### src/rtl/if_fetch_stage.sv
// Instruction fetch stage.
// Owns the PC and keeps at most one request outstanding to a variable-latency
// instruction memory. It presents {PC, instruction, valid} to the IF/ID register.
// A one-entry skid buffer absorbs a response that lands while IF/ID is stalled.
// EX-stage redirects flush the presented instruction. A request that is still in
// flight at redirect time is drained and its data thrown away (DISCARD state).
module if_fetch_stage #(
  parameter int unsigned       WIDTH    = 32,
  parameter logic [WIDTH-1:0]  RESET_PC = 32'h0000_0000,
  parameter logic [WIDTH-1:0]  NOP      = 32'h0000_0013
) (
  input  logic             clk,
  input  logic             rst,
  input  logic             STALL,
  input  logic             REDIRECT,
  input  logic [WIDTH-1:0] REDIRECT_PC,
  output logic             IMEM_REQ,
  output logic [WIDTH-1:0] IMEM_ADDR,
  input  logic [WIDTH-1:0] IMEM_RDATA,
  input  logic             IMEM_VALID,
  output logic [WIDTH-1:0] PC_OUT,
  output logic [WIDTH-1:0] INSTRUCTION_OUT,
  output logic             FETCH_VALID
);

  localparam logic [1:0] ST_FETCH   = 2'd0;  // request outstanding, waiting for data
  localparam logic [1:0] ST_HOLD    = 2'd1;  // response parked in skid, IF/ID stalled
  localparam logic [1:0] ST_DISCARD = 2'd2;  // draining a request made stale by a redirect

  logic [1:0]       state;
  logic [WIDTH-1:0] pc;         // architectural fetch PC (redirect target while draining)
  logic [WIDTH-1:0] skid_addr;
  logic [WIDTH-1:0] skid_data;

  logic             state_legal;
  logic [WIDTH-1:0] redirect_tgt;
  logic [WIDTH-1:0] addr_inc;
  logic [WIDTH-1:0] skid_inc;

  // Instructions are word aligned. The two low target bits are simply dropped.
  assign redirect_tgt = REDIRECT_PC & ~WIDTH'(3);
  // The PC wraps modulo 2^WIDTH. The carry out is discarded on purpose.
  assign addr_inc     = IMEM_ADDR + WIDTH'(4);
  assign skid_inc     = skid_addr + WIDTH'(4);
  assign state_legal  = (state == ST_FETCH) || (state == ST_HOLD) || (state == ST_DISCARD);

  // The request is held while a fetch or a drain is outstanding. It is masked by
  // reset so the memory never sees a request during reset.
  assign IMEM_REQ = ((state == ST_FETCH) || (state == ST_DISCARD)) && !rst;

  // Fetch state machine, PC/address registers, skid buffer and IF/ID-facing outputs.
  // NOTE: every register here uses non-blocking assignments, so all the branches below
  // read the pre-edge values of state, IMEM_ADDR and skid_* regardless of statement order.
  always_ff @(posedge clk) begin
    if (rst || !state_legal) begin
      state           <= ST_FETCH;
      pc              <= RESET_PC;
      IMEM_ADDR       <= RESET_PC;
      PC_OUT          <= '0;
      INSTRUCTION_OUT <= NOP;
      FETCH_VALID     <= 1'b0;
      // NOTE: the skid is only two words of flops. Clearing it on reset costs nothing and
      // guarantees that no pre-reset instruction can ever be replayed.
      skid_addr       <= '0;
      skid_data       <= '0;
    end else if (REDIRECT) begin
      // A redirect beats a stall. The presented instruction is on the wrong path.
      pc              <= redirect_tgt;
      FETCH_VALID     <= 1'b0;
      INSTRUCTION_OUT <= NOP;
      skid_addr       <= '0;
      skid_data       <= '0;
      case (state)
        ST_FETCH: begin
          if (IMEM_VALID) begin
            // The response arrives this very edge. Drop it and start the target fetch.
            IMEM_ADDR <= redirect_tgt;
          end else begin
            // The old request is still in flight. IMEM_ADDR must stay stable until it completes.
            state <= ST_DISCARD;
          end
        end
        ST_HOLD: begin
          state     <= ST_FETCH;
          IMEM_ADDR <= redirect_tgt;
        end
        default: begin
          // ST_DISCARD: keep draining. Only the target changes.
          state <= ST_DISCARD;
        end
      endcase
    end else begin
      case (state)
        ST_FETCH: begin
          if (IMEM_VALID) begin
            if (!STALL) begin
              PC_OUT          <= IMEM_ADDR;
              INSTRUCTION_OUT <= IMEM_RDATA;
              FETCH_VALID     <= 1'b1;
              pc              <= addr_inc;
              IMEM_ADDR       <= addr_inc;
            end else begin
              skid_addr <= IMEM_ADDR;
              skid_data <= IMEM_RDATA;
              state     <= ST_HOLD;
            end
          end else if (!STALL) begin
            // Nothing to hand over this edge. Insert a bubble and keep PC_OUT.
            FETCH_VALID     <= 1'b0;
            INSTRUCTION_OUT <= NOP;
          end
        end
        ST_HOLD: begin
          if (!STALL) begin
            PC_OUT          <= skid_addr;
            INSTRUCTION_OUT <= skid_data;
            FETCH_VALID     <= 1'b1;
            pc              <= skid_inc;
            IMEM_ADDR       <= skid_inc;
            state           <= ST_FETCH;
          end
        end
        default: begin
          // ST_DISCARD: the outputs are already a bubble from the redirect.
          if (IMEM_VALID) begin
            IMEM_ADDR <= pc;
            state     <= ST_FETCH;
          end
        end
      endcase
    end
  end

endmodule

### config.mk
export PLATFORM = asap7
export DESIGN_NAME = if_fetch_stage
export DESIGN_NICKNAME = d
export VERILOG_FILES = /design/src/rtl/if_fetch_stage.sv
export SDC_FILE = /design/constraint.sdc
export NUM_CORES = 1
export LEC_CHECK = 0
export BUFFER_PORTS_ARGS = -buffer_cell BUFx2_ASAP7_75t_R
export CORE_UTILIZATION = 60
export CORNER = WC
export CTS_CLUSTER_DIAMETER = 10
export DETAILED_ROUTE_END_ITERATION = 10
export HOLD_SLACK_MARGIN = 12.0
export PLACE_DENSITY = 0.82
export SETUP_SLACK_MARGIN = 20.0
export SYNTH_ARGS = -nofsm -noshare
export SYNTH_HDL_FRONTEND = slang
export SYNTH_SLANG_ARGS = --single-unit
### constraint.sdc
# times in ps, capacitances in fF
create_clock -name clk -period 890 [get_ports clk]
set_input_delay 133.5 -clock clk [delete_from_list [all_inputs] [get_ports clk]]
set_output_delay 133.5 -clock clk [all_outputs]
set_load 2 [all_outputs]
### asap7_excerpts/config.mk
# Some lines of asap7/config.mk
# A value set with ?= is a default, which the design's own settings replace.
export DONT_USE_CELLS          = *x1p*_ASAP7* *xp*_ASAP7*
export DONT_USE_CELLS          += SDF* ICG*
export IO_PLACER_H             ?= M4
export IO_PLACER_V             ?= M5
export PLACE_DENSITY ?= 0.60
export MIN_ROUTING_LAYER       ?= M2
export MIN_CLK_ROUTING_LAYER   ?= M4
export MAX_ROUTING_LAYER       ?= M7
### asap7_excerpts/tech.lef
# Some lines of asap7/lef/asap7_tech_1x_201209.lef
LAYER M1
  TYPE ROUTING ;
  DIRECTION VERTICAL ;
  PITCH 0.036 ;
  WIDTH 0.018 ;
END M1
LAYER M2
  TYPE ROUTING ;
  DIRECTION HORIZONTAL ;
  WIDTH 0.018 ;
  PITCH 0.045 0.036 ;
END M2
LAYER M3
  TYPE ROUTING ;
  DIRECTION VERTICAL ;
  PITCH 0.036 ;
  WIDTH 0.018 ;
END M3
LAYER M4
  TYPE ROUTING ;
  DIRECTION HORIZONTAL ;
  PITCH 0.048 ;
  WIDTH 0.024 ;
END M4
LAYER M5
  TYPE ROUTING ;
  DIRECTION VERTICAL ;
  PITCH 0.048 ;
  WIDTH 0.024 ;
END M5
LAYER M6
  TYPE ROUTING ;
  DIRECTION HORIZONTAL ;
  PITCH 0.064 ;
  WIDTH 0.032 ;
END M6
LAYER M7
  TYPE ROUTING ;
  DIRECTION VERTICAL ;
  PITCH 0.064 ;
  WIDTH 0.032 ;
  TYPE ROUTING ;
  DIRECTION VERTICAL ;
END M7
# Some lines of asap7/lef/asap7sc7p5t_28_R_1x_220121a.lef
SITE asap7sc7p5t
  CLASS CORE ;
  SIZE 0.054 BY 0.270 ;
END asap7sc7p5t
### asap7_excerpts/setRC.tcl
# Some lines of asap7/setRC.tcl
# kohm/um and fF/um, for estimates until the routed wires are extracted.
set_layer_rc -layer M2 -resistance 4.62311E-02 -capacitance 1.84542E-01
set_layer_rc -layer M3 -resistance 3.63251E-02 -capacitance 1.53955E-01
set_layer_rc -layer M4 -resistance 2.03083E-02 -capacitance 1.89434E-01
set_layer_rc -layer M5 -resistance 1.93005E-02 -capacitance 1.71593E-01
set_layer_rc -layer M6 -resistance 1.18619E-02 -capacitance 1.76146E-01
set_layer_rc -layer M7 -resistance 1.25311E-02 -capacitance 1.47030E-01
set_wire_rc -signal -resistance 3.23151E-02 -capacitance 1.73323E-01
set_wire_rc -clock -resistance 5.13971E-02 -capacitance 1.44549E-01
### asap7_excerpts/cells.lib
/* Excerpt of the cell library that the flow read, with its values unchanged. Cells: for some kinds
   of gate, the type with the most instances after synthesis of run 1. Some cells of the worst setup
   path after synthesis of run 1 are included. Delay tables are given for some arcs of that path. Of
   an arc's conditions, only those that set its delay on the path are kept. Units and nominal
   conditions, the same in each file, are given once. Everything else is left out. */
/* asap7/lib/NLDM/asap7sc7p5t_INVBUF_RVT_SS_nldm_220122.lib.gz */
library (asap7sc7p5t_INVBUF_RVT_SS_nldm_211120) {
  delay_model : table_lookup;
  capacitive_load_unit (1,ff);
  leakage_power_unit : "1pW";
  time_unit : "1ps";
  voltage_unit : "1V";
  input_threshold_pct_fall : 50;
  input_threshold_pct_rise : 50;
  nom_temperature : 100;
  nom_voltage : 0.63;
  output_threshold_pct_fall : 50;
  output_threshold_pct_rise : 50;
  slew_lower_threshold_pct_fall : 10;
  slew_lower_threshold_pct_rise : 10;
  slew_upper_threshold_pct_fall : 90;
  slew_upper_threshold_pct_rise : 90;
  operating_conditions (PVT_0P63V_100C) {
    process : 1;
    temperature : 100;
    voltage : 0.63;
  }
  lu_table_template (delay_template_7x7_x1) {
    variable_1 : input_net_transition;
    variable_2 : total_output_net_capacitance;
  }
  cell (BUFx2_ASAP7_75t_R) {
    area : 0.0729;
    leakage_power () {
      value : 1885.9;
    }
    pin (Y) {
      direction : output;
      function : "A";
      max_capacitance : 92.16;
    }
    pin (A) {
      direction : input;
      capacitance : 0.5065;
    }
  }
  cell (BUFx6f_ASAP7_75t_R) {
    area : 0.1458;
    pin (Y) {
      direction : output;
      function : "A";
      max_capacitance : 184.32;
      timing () {
        related_pin : "A";
        timing_sense : positive_unate;
        timing_type : combinational;
        cell_fall (delay_template_7x7_x1) {
          index_1 ("5, 10, 20, 40, 80, 160, 320");
          index_2 ("2.88, 5.76, 11.52, 23.04, 46.08, 92.16, 184.32");
          values ( \
            "23.4347, 26.8166, 32.4494, 42.4492, 61.4884, 99.0754, 174.014", \
            "25.3251, 28.6431, 34.2268, 44.2316, 63.2571, 100.827, 175.808", \
            "28.8082, 32.1925, 37.8381, 47.8333, 66.8814, 104.484, 179.415", \
            "35.6888, 39.0962, 44.7122, 54.6717, 73.7153, 111.175, 186.126", \
            "45.8207, 49.4843, 55.4354, 65.6246, 84.6795, 122.125, 197.015", \
            "59.1864, 63.2342, 69.599, 80.1976, 99.4632, 136.81, 211.456", \
            "76.2117, 80.7925, 87.8708, 99.0524, 118.571, 156.154, 230.7" \
          );
        }
      }
    }
    pin (A) {
      direction : input;
      capacitance : 1.11924;
    }
  }
}
/* asap7/lib/NLDM/asap7sc7p5t_OA_RVT_SS_nldm_211120.lib.gz */
library (asap7sc7p5t_OA_RVT_SS_nldm_211120) {
  cell (OA211x2_ASAP7_75t_R) {
    area : 0.11664;
    leakage_power () {
      value : 2244.72;
    }
    pin (Y) {
      direction : output;
      function : "(A1 * B * C) + (A2 * B * C)";
      max_capacitance : 92.16;
    }
    pin (A1) {
      direction : input;
      capacitance : 0.452518;
    }
    pin (A2) {
      direction : input;
      capacitance : 0.481403;
    }
    pin (B) {
      direction : input;
      capacitance : 0.364942;
    }
    pin (C) {
      direction : input;
      capacitance : 0.375156;
    }
  }
}
/* asap7/lib/NLDM/asap7sc7p5t_SEQ_RVT_SS_nldm_220123.lib */
library (asap7sc7p5t_SEQ_RVT_SS_nldm_220123) {
  cell (DFFHQNx1_ASAP7_75t_R) {
    area : 0.2916;
    leakage_power () {
      value : 3148.24;
    }
    pin (QN) {
      direction : output;
      function : "IQN";
      max_capacitance : 46.08;
    }
    pin (CLK) {
      direction : input;
      capacitance : 0.446638;
    }
    pin (D) {
      direction : input;
      capacitance : 0.524726;
    }
    ff (IQN,IQNN) {
      clocked_on : "CLK";
      next_state : "!D";
    }
  }
}
/* asap7/lib/NLDM/asap7sc7p5t_SIMPLE_RVT_SS_nldm_211120.lib.gz */
library (asap7sc7p5t_SIMPLE_RVT_SS_nldm_211120) {
  lu_table_template (delay_template_7x7_x1) {
    variable_1 : input_net_transition;
    variable_2 : total_output_net_capacitance;
  }
  cell (XNOR2x1_ASAP7_75t_R) {
    area : 0.17496;
    pin (Y) {
      direction : output;
      function : "(A * B) + (!A * !B)";
      max_capacitance : 46.08;
      timing () {
        related_pin : "B";
        timing_sense : positive_unate;
        timing_type : combinational;
        when : "A";
        cell_fall (delay_template_7x7_x1) {
          index_1 ("5, 10, 20, 40, 80, 160, 320");
          index_2 ("0.72, 1.44, 2.88, 5.76, 11.52, 23.04, 46.08");
          values ( \
            "25.6039, 29.362, 36.19, 49.0991, 74.3817, 124.665, 224.967", \
            "27.3878, 31.1442, 37.9753, 50.8912, 76.1855, 126.468, 226.774", \
            "31.0089, 34.7693, 41.5887, 54.5123, 79.8157, 130.099, 230.442", \
            "37.6758, 41.4012, 48.2223, 61.1759, 86.5101, 136.838, 237.168", \
            "47.159, 50.9787, 57.9874, 70.9443, 96.3094, 146.604, 246.973", \
            "59.9418, 64.0794, 71.2267, 84.2843, 109.679, 159.972, 260.304", \
            "75.9462, 80.4552, 88.0452, 101.299, 126.526, 176.738, 277.185" \
          );
        }
      }
    }
    pin (A) {
      direction : input;
      capacitance : 1.3931;
    }
    pin (B) {
      direction : input;
      capacitance : 1.40192;
    }
  }
}
[Word-level counts from Yosys, hierarchy flattened]
Index checks and enable logic that the tools add are counted.
Operators by class
  reductions and logical operators: 20
  equal/unequal tests: 12
  $add $sub $neg: 2
  bitwise logic cells: 1
  multiplexer cells: 31
Operators by type and width (number)
  $mux W32: 14
  $pmux W32 S2: 5
  $add A32 B3 Y32 const B: 2
  $ne A3 B3 Y1 const B: 6
  $reduce_and A5 Y1: 3
  $mux W2: 6
  $pmux W2 S2: 2
  $reduce_and A4 Y1: 2
  $ne A2 B2 Y1 const B: 3
  $reduce_and A3 Y1: 2
  $reduce_bool A3 Y1: 2
  $logic_or A1 B1 Y1: 4
  $mux W1: 3
  $ne A3 B1 Y1 const B: 1
  $eq A2 B1 Y1 const B: 1
  $eq A2 B2 Y1 const B: 1
  $logic_not A1 Y1: 2
  $logic_not A2 Y1: 1
  $pmux W1 S2: 1
  $reduce_and A2 Y1: 1
  $reduce_bool A2 Y1: 1
  $reduce_or A2 Y1: 1
  $logic_and A1 B1 Y1: 1
  $not A1 Y1: 1
Word-level totals
  output and inout port bits: 98
  input bits: 69
  logic and storage cells: 75
  flip-flop bits (word level): 195

[Logic depth before layout (Yosys ltp)]
Gate-level depths: netlist of run 1.
  depth in word-level cells: 6
  gate-level depth with buffers: 10
  mapped depth without buffers: 6

[Worst setup path after synthesis of run 1]
OpenSTA, ideal clock, no wires.
  path kind: register -> register
  start point: reg IMEM_ADDR[4]
  end point: reg pc[17]
  data required time: 882.1 ps
  library setup time: 7.9 ps
  path buffers: 3
  setup slack: 368.4 ps
  period minus slack after synthesis: 521.6 ps
  arrival time: 513.7 ps
  cell stages (with the launch flop): 10
  cells stage by stage: DFFHQNx1 > OR5x1 > BUFx3 > OR3x1 > BUFx6f > OR4x1 > XNOR2x1 > AO21x1 > OA211x2 > BUFx6f
On the way
  word-level cells in the longest chain between the ends: 5
RTL lines
  from (decl): RTL line 18  | output logic [WIDTH-1:0] IMEM_ADDR,
  from (signal assigned): RTL line 77  | IMEM_ADDR <= redirect_tgt;
  from (signal assigned): RTL line 85  | IMEM_ADDR <= redirect_tgt;
  from (signal assigned): RTL line 101  | IMEM_ADDR <= addr_inc;
  $add A32 B3 Y32: RTL line 43  | assign addr_inc = IMEM_ADDR + WIDTH'(4);
  $mux W32: RTL line 96  | if (!STALL) begin
  $mux W32: RTL line 95  | if (IMEM_VALID) begin
  $pmux W32 S2: RTL line 93  | case (state)
  $mux W32: RTL line 66  | end else if (REDIRECT) begin
  to (signal assigned): RTL line 68  | pc <= redirect_tgt;
  to (signal assigned): RTL line 100  | pc <= addr_inc;
  to (signal assigned): RTL line 118  | pc <= skid_inc;
  to (decl): RTL line 31  | logic [WIDTH-1:0] pc;
Every way passes these cells. The select of a mux whose other input is x is not followed.
A chain may end at the register's enable or synchronous reset.

[Worst setup path after layout of run 1]
  start point: reg state[0]
  end point: reg skid_data[0]
On the way
  word-level cells in the longest chain between the ends: 6
  elaborated cells on any way between the ends: 9
  classes of those cells: 2 x eq/ne; 7 x reduce/logical
RTL lines
  from (decl): RTL line 30  | logic [1:0] state;
  from (signal assigned): RTL line 56  | state <= ST_FETCH;
  from (signal assigned): RTL line 80  | state <= ST_DISCARD;
  from (signal assigned): RTL line 84  | state <= ST_FETCH;
  $eq A2 B1 Y1 or $logic_not A2 Y1 (tied branches): RTL line 45, 93
  $logic_or A1 B1 Y1 (2 in series): RTL line 45  | assign state_legal = (state == ST_FETCH) || (state == ST_HOLD) || (state == ST_DISCARD);
  $logic_not A1 Y1: RTL line 55  | if (rst || !state_legal) begin
  $logic_or A1 B1 Y1: RTL line 55
  $reduce_or A2 Y1 (no line)
  to (signal assigned): RTL line 65  | skid_data <= '0;
  to (signal assigned): RTL line 72  | skid_data <= '0;
  to (signal assigned): RTL line 104  | skid_data <= IMEM_RDATA;
  to (decl): RTL line 33  | logic [WIDTH-1:0] skid_data;
Parallel ways exist; a longest one is shown, timed or not.

[Cells and area after synthesis of run 1, for the excerpt's cell types]
Instances and area
  BUFx2: number 223, total area 16.257 um^2
  DFFHQNx1: number 195, total area 56.862 um^2
  OA211x2: number 168, total area 19.596 um^2
  XNOR2x1: number 4, total area 0.700 um^2
  BUFx6f: number 3, total area 0.437 um^2
  other types (33): number 802, total area 75.364 um^2
  total: number 1395, total area 169.215 um^2

[Worst setup path after synthesis of run 1, arc by arc]
OpenSTA, ideal clock, no wires.
Launch
  path kind: register -> register
  clock arrival at the launching flip-flop: 0.0 ps
Arc by arc
  DFFHQNx1: pins CLK -> QN, transitions rise -> fall, input slew 0.0 ps, output load 4.21 fF, arc delay 97.3 ps, arrival at the output 97.3 ps
  OR5x1: pins C -> Y, transitions fall -> fall, input slew 67.3 ps, output load 0.59 fF, arc delay 76.6 ps, arrival at the output 173.9 ps
  BUFx3: pins A -> Y, transitions fall -> fall, input slew 25.2 ps, output load 4.76 fF, arc delay 39.0 ps, arrival at the output 212.9 ps
  OR3x1: pins A -> Y, transitions fall -> fall, input slew 23.4 ps, output load 2.14 fF, arc delay 54.1 ps, arrival at the output 267.0 ps
  BUFx6f: pins A -> Y, transitions fall -> fall, input slew 32.8 ps, output load 6.43 fF, arc delay 37.3 ps, arrival at the output 304.2 ps
  OR4x1: pins D -> Y, transitions fall -> fall, input slew 18.5 ps, output load 1.40 fF, arc delay 65.4 ps, arrival at the output 369.7 ps
  XNOR2x1: pins B -> Y, transitions fall -> fall, input slew 30.4 ps, output load 1.01 fF, arc delay 36.0 ps, arrival at the output 405.7 ps
  AO21x1: pins A2 -> Y, transitions fall -> fall, input slew 21.2 ps, output load 0.48 fF, arc delay 31.5 ps, arrival at the output 437.2 ps
  OA211x2: pins A2 -> Y, transitions fall -> fall, input slew 13.4 ps, output load 1.12 fF, arc delay 49.5 ps, arrival at the output 486.7 ps
  BUFx6f: pins A -> Y, transitions fall -> fall, input slew 22.9 ps, output load 0.52 fF, arc delay 27.0 ps, arrival at the output 513.7 ps
End of the path
  arrival time: 513.7 ps
  data required time: 882.1 ps
  setup slack: 368.4 ps

==> flow_summary.ini, run 1 <==
[floorplan]
dieArea_um2 = 353
die_y_um = 18.8
io_pins = 167
start_util = 0.614
core_area_um2 = 276
num_rows = 61
fp.dieW_um = 18.8

[worst_setup_path]
crit_fanout = 67
worst_setup_path_end_kind = flop
cp-startpoint = state[0]$_SDFFE_PP0P_
setup.worst_path.start_class = flop
regToRegStartpoint = state[0]$_SDFFE_PP0P_
arrival_ps = 802
path_class = reg -> reg
required_ps = 997

[cts]
clock_sinks = 195
cts_made_buffers = 17
cts_tree = done
cts_setup_buffers = 0
root_buffer = BUFx4
hold_buffers = 0
clkSlewWorstSetupHoldPaths_ps = 29
cts_resized = 0
cts_buffer_depth = 2
cts_max_level = 4
insertion_delay_ps = 133

[sta]
slew_viol_final = 0
fin_crit_ps = 695
slew_headroom = 0.149
holdWs_ps = 40.9
grt_setup_unrepaired = false
tightestPinTransition_ps = 272
clock.fmax_mhz = 1440
skew_ps = 11.1
finalHoldViolCount = 0
fin_crit_sh = 0.781
tns_ps = 0
setup_viol = 0

[placement]
place.gp.congestion = 0.579
placed_cell_area_um2 = 170
dp.final_hpwl_mm = 2.54
place_inst = 1472
io_buffers = 164

[final_layout]
fin_util = 0.643
drive_gt1_frac = 0.393
layout.nets = 1438
final_cells = 1504
final_cell_area_um2 = 177
nFillCells = 1483
diodes = 0
areaGrowthSynthToFinish_pct = 4.71

[routing]
drt_iter0_markers = 444
m4_length_um = 529
drtAntennaViolNets = 0
route.m3.wl_mm = 1.85
vias = 12800
drt-total-wl_mm = 3.87
via_per_inst = 8.51
drc = 0
wl_m2_mm = 1.33
first_pass_iters = 4
wl_per_cell_um = 2.58

[synth]
yosysSeqAreaShare = 0.336
synth_ff_type = DFFHQNx1
ys_warn_count = 1
synth.top_cells.by_area = DFFHQNx1 34%, OA211x2 12%, BUFx2 9.6%
syn-num-nets = 1464
synth_top_area_share = 0.336
async_flop_share = 0
synth.most_common_cell = BUFx2
syn-instance-count = 1395
yosysUniqueCellTypes = 38
avgSynthCellArea_um2 = 0.121
netlist_area_um2 = 169
synth_common_cells = 223 x BUFx2, 195 x DFFHQNx1, 168 x OA211x2
synth_top_area_cell = DFFHQNx1
synth-seq-cells = 195

[grt]
grt_start_max_net_pins = 68
grt_overflow = 0
grt_pass1_wl_mm = 5.93
grt_usage = 0.132
grt_pass1_vias = 11700

[hold_path]
min_path_type = in -> reg
min-delay-start = REDIRECT_PC[15]

[job]
cap_violations = 0

[power_and_ir_drop]
power_density_nw_per_um2 = 2780
p_leak_uw = 2.14
ir_drop_mv = 1.16

[status]
status = complete, no violations
==> cell families (layout without fill, tap and decap cells) <==
kind of cell           after synthesis  in the layout  synth area share
buffers and inverters              376            363             0.139
AO/OA/AOI/OAI                      421            421             0.301
flip-flops                         195            195             0.336
XOR/XNOR                            26             26            0.0250
AND/OR/NAND/NOR                    377            377             0.199
==> power by group <==
part | internal (µW) | total, µW | switching [µW] | leakage (µW)
clock | 74.5 | 168 | 93.2 | 0.107
combinational | 45.5 | 93.7 | 46.7 | 1.51
sequential | 219 | 231 | 11.2 | 0.522
==> registers in the layout, summed over array words and instances, names as in the netlist <==
register         flops
IMEM_ADDR           32
INSTRUCTION_OUT     32
PC_OUT              32
pc                  32
skid_addr           32
skid_data           32
state                2
FETCH_VALID          1
==> per-layer routing <==
layer | part of all wire | global-route usage
M2 | 0.34 | 0.314
M3 | 0.48 | 0.267
M4 | 0.14 | 0.0306
M5 | 0.041 | 0.0360
M6 | 0.0010 | 0
M7 | 0 | 0
==> path summary, 6_finish.rpt <==
| check | to | slack [ps] | depth (start not counted) |
|---|---|---|---|
| worst min-delay path | pc[15]$_SDFFE_PP0P_ | 41 | 2 |
| worst max-delay path | skid_data[0]$_SDFFE_PP0P_ | 195 | 6 |
| worst max register to register | skid_data[0]$_SDFFE_PP0P_ | 195 | 6 |
| worst min register to register | PC_OUT[9]$_SDFFE_PP0P_ | 85 | 1 |
==> critical path: stages (launching register included) <==
cell and delay [ps]:
DFFHQNx3 135, BUFx5 103, NAND2x1 112, OR3x1 56, BUFx3 127, OR2x2 73
OA211x2 40
==> metrics by stage <==
step / total power, µW / setup slack [ps]
4_1_cts: 492 / 208
3_5_place_dp: 330 / 197
3_3_place_gp: 330 / 197
5_1_grt: 504 / 171
2_1_floorplan: 316 / 368
6_report: 492 / 195
==> cells in the final DEF (no fill, tap or decap), types with 5 or more instances in the layout <==
cell	Yosys	routed
OR3x1	95	95
DFFHQNx1	195	193
XNOR2x2	20	20
AO22x1	8	8
NOR2x1	48	48
OAI22x1	5	5
AND2x2	35	35
OA211x2	168	168
OA22x2	5	5
AO32x1	12	12
AO221x1	20	20
NAND2x1	86	86
OR4x1	18	18
OR5x1	7	7
AO21x1	74	73
OAI21x1	21	21
OA21x2	53	53
INVx1	143	141
OR2x2	20	20
BUFx3	6	6
AOI211x1	34	34
BUFx10	0	16
AND3x1	62	62
OA31x2	8	8
BUFx2	223	178
==> final cells by class <==
| type | count | area [µm²] | area share |
|---|---|---|---|
| sequential | 195 | 56.9 | 0.321 |
| clock inverter | 15 | 4.27 | 0.0241 |
| multi-input combinational | 824 | 88.8 | 0.501 |
| inverter | 144 | 6.34 | 0.0358 |
| timing repair buffer | 187 | 13.9 | 0.0785 |
| tap | 122 | 3.56 | 0.0201 |
| clock buffer | 17 | 3.37 | 0.0190 |
(Power assumes the default switching activity.)
==> inputs of run 2 (changes only) <==
Settings changed: CORE_UTILIZATION 60 to 53, PLACE_DENSITY 0.82 to 0.76.
Clock period 890 ps to 582 ps, I/O delays scaled along.
==> run 2 against run 1 <==
Net effect:
- register-to-register slack worse by 150 ps
- final cell count rose by 5.7%
- die area rose by 12%
- highest routed layer is now M5
- count of clock-buffer cells in the layout grew 5
- clock power rose by 51%
==> flow_summary.ini, run 2 (same netlist as run 1, synthesis figures left out) <==
[sta]
skew_ps = 9.57
tightestPinTransition_ps = 223
grt_setup_unrepaired = false
tns_ps = 0
finalHoldViolCount = 0
setup_viol = 0
slew_viol_final = 0
slew_headroom = 0.303
fin_crit_ps = 534
fin_crit_sh = 0.918
clock.fmax_mhz = 1870

[grt]
m3_usage = 0.245
use_m4 = 0.0293
m2_usage = 0.295
grt_start_max_net_pins = 65
grt_pass1_wl_mm = 6.16
grt_usage = 0.123
grt_pass1_vias = 11900
busiest_layer = M2
grt_overflow = 0

[worst_setup_path]
path_cells = BUFx3, AND2x2, BUFx2
cpMaxStageDelayCell = DFFHQNx3
setup.worst_path.start_class = flop
slowest_delay_ps = 138
cp_num_buf_inv = 2
timing.rr.end = pc[27]$_SDFFE_PP0P_
path_class = reg -> out
regToRegStartpoint = IMEM_ADDR[6]$_SDFFE_PP0P_
arrival_ps = 447
worst_setup_path_end_kind = output port
reg2reg_depth = 6
cp.depth = 3
crit_fanout = 28
path_delay_family = flip-flops
required_ps = 495
reg2reg_slack_ps = 49

[routing]
drt-total-wl_mm = 4.03
first_pass_iters = 4
drt_iter0_markers = 334
via_per_inst = 8.29
vias = 13200
drc = 0
drtAntennaViolNets = 0
wl_per_cell_um = 2.53

[cts]
cts_buffer_depth = 2
clkSlewWorstSetupHoldPaths_ps = 27
cts_made_buffers = 17
cts_setup_buffers = 0
cts_max_level = 4
cts_tree = done
insertion_delay_ps = 130
cts_resized = 0
root_buffer = BUFx4
hold_buffers = 30
clock_sinks = 195

[floorplan]
io_pins = 167
core_area_um2 = 313
start_util = 0.541
fp.dieW_um = 19.9
num_rows = 65
dieArea_um2 = 395
die_y_um = 19.9

[hold_path]
min_path_type = in -> reg
holdPathEnd = pc[14]$_SDFFE_PP0P_
holdPathStages = 4
min-delay-start = REDIRECT_PC[14]

[final_layout]
final_cell_mix = 254 x BUFx2, 193 x DFFHQNx1, 168 x OA211x2
layout.nets = 1517
diodes = 0
layout_commonest_cell = BUFx2
final_cell_area_um2 = 181
drive_gt1_frac = 0.425
areaGrowthSynthToFinish_pct = 6.95

[power_and_ir_drop]
power_density_nw_per_um2 = 4170
ir_drop_mv = 1.84
p_leak_uw = 2.24

[placement]
io_buffers = 164
place.gp.congestion = 0.572
dp.final_hpwl_mm = 2.76
placed_cell_area_um2 = 173

[job]
cap_violations = 0

[status]
status = complete, no violations
run 2: cell types whose count changed in the layout (fill, tap and decap cells not counted), sizes merged:
cell / previous run / this run
BUF: 204 / 288
CKINVDC: 11 / 0
INV: 148 / 153
run 2: worst min-delay path, stage by stage:
cell and delay, ps:
BUFx2 27, NAND2x1 15, OA21x2 30, OAI21x1 10
run 2: worst max path at each step:
stage / endpoint / slack, ps / start
finish: IMEM_REQ / 48 / state[0]$_SDFFE_PP0P_
global route: IMEM_REQ / 27 / state[0]$_SDFFE_PP0P_
CTS: IMEM_REQ / 46 / state[0]$_SDFFE_PP0P_
detailed placement: IMEM_ADDR[13]$_SDFFE_PP0P_ / 49 / IMEM_VALID
global placement: IMEM_ADDR[13]$_SDFFE_PP0P_ / 56 / IMEM_VALID
floorplan: pc[17]$_SDFFE_PP0P_ / 60 / IMEM_ADDR[4]$_SDFFE_PP0P_
run 2: where the power goes:
part / internal (µW) / leakage (µW) / switching [µW]
clock: 134 / 0.107 / 118
combinational: 73.8 / 1.61 / 78.2
sequential: 335 / 0.522 / 12.6
run 2: area by class of cell:
type / instances / area (µm²)
Fill cell: 1682 / 132
Multi-Input combinational cell: 824 / 88.8
Sequential cell: 195 / 56.9
Timing Repair Buffer: 266 / 19.8
Inverter: 144 / 6.34
Clock buffer: 22 / 4.55
Tap cell: 130 / 3.79
Clock inverter: 9 / 0.802
run 2: metal layers:
metal	routed length (µm)	share of wire
M7	0	0
M2	1440	0.36
M6	0	0
M4	528	0.13
M3	1920	0.48
M5	143	0.035
run 2: per-stage QoR:
step | hold slack [ps] | power [µW] | cells | utilization | worst slack (ps)
5_1_grt | 14.7 | 772 | 1590 | 0.579 | 27.4
3_3_place_gp | 85.2 | 507 | 1529 | 0.555 | 55.9
2_1_floorplan | 82.5 | 482 | 1395 | - | 60.4
3_5_place_dp | 84.7 | 508 | 1529 | 0.555 | 48.6
6_report | 20.1 | 755 | 1590 | 0.579 | 48.0
4_1_cts | 17.4 | 754 | 1590 | 0.579 | 45.8
==> inputs of run 3 (changes only) <==
Settings changed: CORE_MARGIN set to 1, CORE_UTILIZATION 53 to 34, PLACE_DENSITY 0.76 to 0.53.
==> run 3 against run 2 <==
Net effect:
- critical path depth increased by 4
- wire length increased by 16%
- clock power increased by 29%
- non-clock buffer count decreased by 9
- sequential cell count unchanged
- clock skew increased by 0.56 ps
- die area increased by 50%
- combinational power about the same
- setup slack improved by 2.3 ps
- via count decreased by 0.93%
- largest cell class unchanged
- largest power group unchanged
==> flow_summary.ini, run 3 (same netlist as run 1, synthesis figures left out) <==
[worst_setup_path]
path_cells = OR4x1, BUFx2, OR4x1, OR5x1, XNOR2x1, AO221x1, AO32x1
arrival_ps = 642
crit_path_end = IMEM_ADDR[20]$_SDFFE_PP0P_
path_class = reg -> reg
crit_fanout = 5
regToRegStartpoint = skid_addr[5]$_SDFFE_PP0P_
cpMaxStageDelayCell = DFFHQNx1
required_ps = 692
crit_top_cell = OR4x1
slowest_delay_ps = 99
cp.depth = 7
path_delay_family = simple AND/OR/NAND/NOR gates
reg2reg_depth = 7
cp_num_buf_inv = 1
timing.rr.end = IMEM_ADDR[20]$_SDFFE_PP0P_
reg2reg_slack_ps = 50
cp-startpoint = skid_addr[5]$_SDFFE_PP0P_
setup.worst_path.start_class = flop
worst_setup_path_end_kind = flop

[grt]
grt_usage = 0.0957
grt_pass1_wl_mm = 6.89
grt_start_max_net_pins = 71
grt_overflow = 0
grt_pass1_vias = 11800

[sta]
grt_setup_unrepaired = false
skew_ps = 10.1
clock.fmax_mhz = 1880
fin_crit_sh = 0.914
finalHoldViolCount = 0
fin_crit_ps = 532
slew_viol_final = 0
tightestPinTransition_ps = 221
setup_viol = 0
slew_headroom = 0.309
tns_ps = 0

[routing]
drtAntennaViolNets = 0
vias = 13100
via_per_inst = 8.09
wl_per_cell_um = 2.90
first_pass_iters = 6
drt-total-wl_mm = 4.68
drc = 0
drt_iter0_markers = 340

[final_layout]
drive_gt1_frac = 0.421
final_cell_mix = 234 x BUFx2, 193 x DFFHQNx1, 168 x OA211x2
diodes = 0
fin_util = 0.373
areaGrowthSynthToFinish_pct = 8.67
multi_input_comb_area_um2 = 88.8
nFillCells = 2461
seq_area_um2 = 56.9
layout.nets = 1508
layout_commonest_cell = BUFx2

[placement]
place.gp.congestion = 0.589
dp.final_hpwl_mm = 3.19
io_buffers = 164

[status]
status = complete, no violations

[cts]
cts_tree = done
cts_made_buffers = 17
clkSlewWorstSetupHoldPaths_ps = 21
insertion_delay_ps = 121
cts_max_level = 4
clock_sinks = 195
root_buffer = BUFx8
cts_buffer_depth = 2

[power_and_ir_drop]
p_leak_uw = 2.30
total_power_uw = 832
ir_drop_mv = 1.74
power_density_nw_per_um2 = 4520

[job]
cap_violations = 0

[floorplan]
die_y_um = 24.3
dieArea_um2 = 591
num_rows = 82
fp.dieW_um = 24.3
core_area_um2 = 493
io_pins = 167
start_util = 0.344

[hold_path]
holdPathStages = 2
min_path_type = in -> reg
==> run 3: repair_timing <==
| action | 4_1_cts | 5_1_grt |
|---|---|---|
| hold endpoints to repair | 2 | 14 |
| setup buffers | 0 | 0 |
| hold buffers | 2 | 14 |
| gates resized for setup | 0 | 0 |
==> run 3: per-layer routing <==
metal,up-vias,wire length [µm],GRT usage
M7,-,0,0
M6,0,0,0
M5,0,139,0.0239
M4,134,413,0.0322
M3,784,2180,0.184
M2,7286,1940,0.227
M1,4853,-,-
==> run 3: cell type report <==
cell class,count,area share
multi-input combinational,824,0.483
sequential,195,0.309
timing repair buffer,257,0.107
clock buffer,21,0.0349
inverter,144,0.0345
tap,164,0.0260
clock inverter,9,0.00547
==> run 3: worst min-delay path by stage <==
stage                     slack, ps                     from                          to
final                            20            IMEM_RDATA[8]   skid_data[8]$_SDFFE_PP0P_
after global routing             12           IMEM_RDATA[19]  skid_data[19]$_SDFFE_PP0P_
after CTS                        12           IMEM_RDATA[11]  skid_data[11]$_SDFFE_PP0P_
after detailed placement         85  PC_OUT[26]$_SDFFE_PP0P_     PC_OUT[26]$_SDFFE_PP0P_
after global placement           86  PC_OUT[26]$_SDFFE_PP0P_     PC_OUT[26]$_SDFFE_PP0P_
after floorplan                  82  PC_OUT[11]$_SDFFE_PP0P_     PC_OUT[11]$_SDFFE_PP0P_
==> run 3: where the power goes <==
group          internal, µW  switching (µW)  total [µW]
Clock                   192             134         326
Sequential              336            12.3         349
Combinational          74.0            80.6         156
Total                   603             227         832
==> run 3: worst register-to-register path, delay by kind of cell, from the launching register on <==
family / cells / stage delay, ps
xor+xnor: 1 / 41
flops: 1 / 99
simple gates: 3 / 247
compound gates: 2 / 90
buf+inv: 1 / 49
==> run 3: stage by stage <==
step / hold slack [ps] / area, µm² / setup slack, ps / cells
finish: 19.8 / 184 / 50.3 / 1614
floorplan: 82.5 / 169 / 60.4 / 1395
global route: 12.0 / 184 / 33.8 / 1614
detailed placement: 84.8 / 175 / 51.1 / 1568
CTS: 12.1 / 183 / 52.0 / 1600
global placement: 85.7 / 175 / 57.3 / 1568
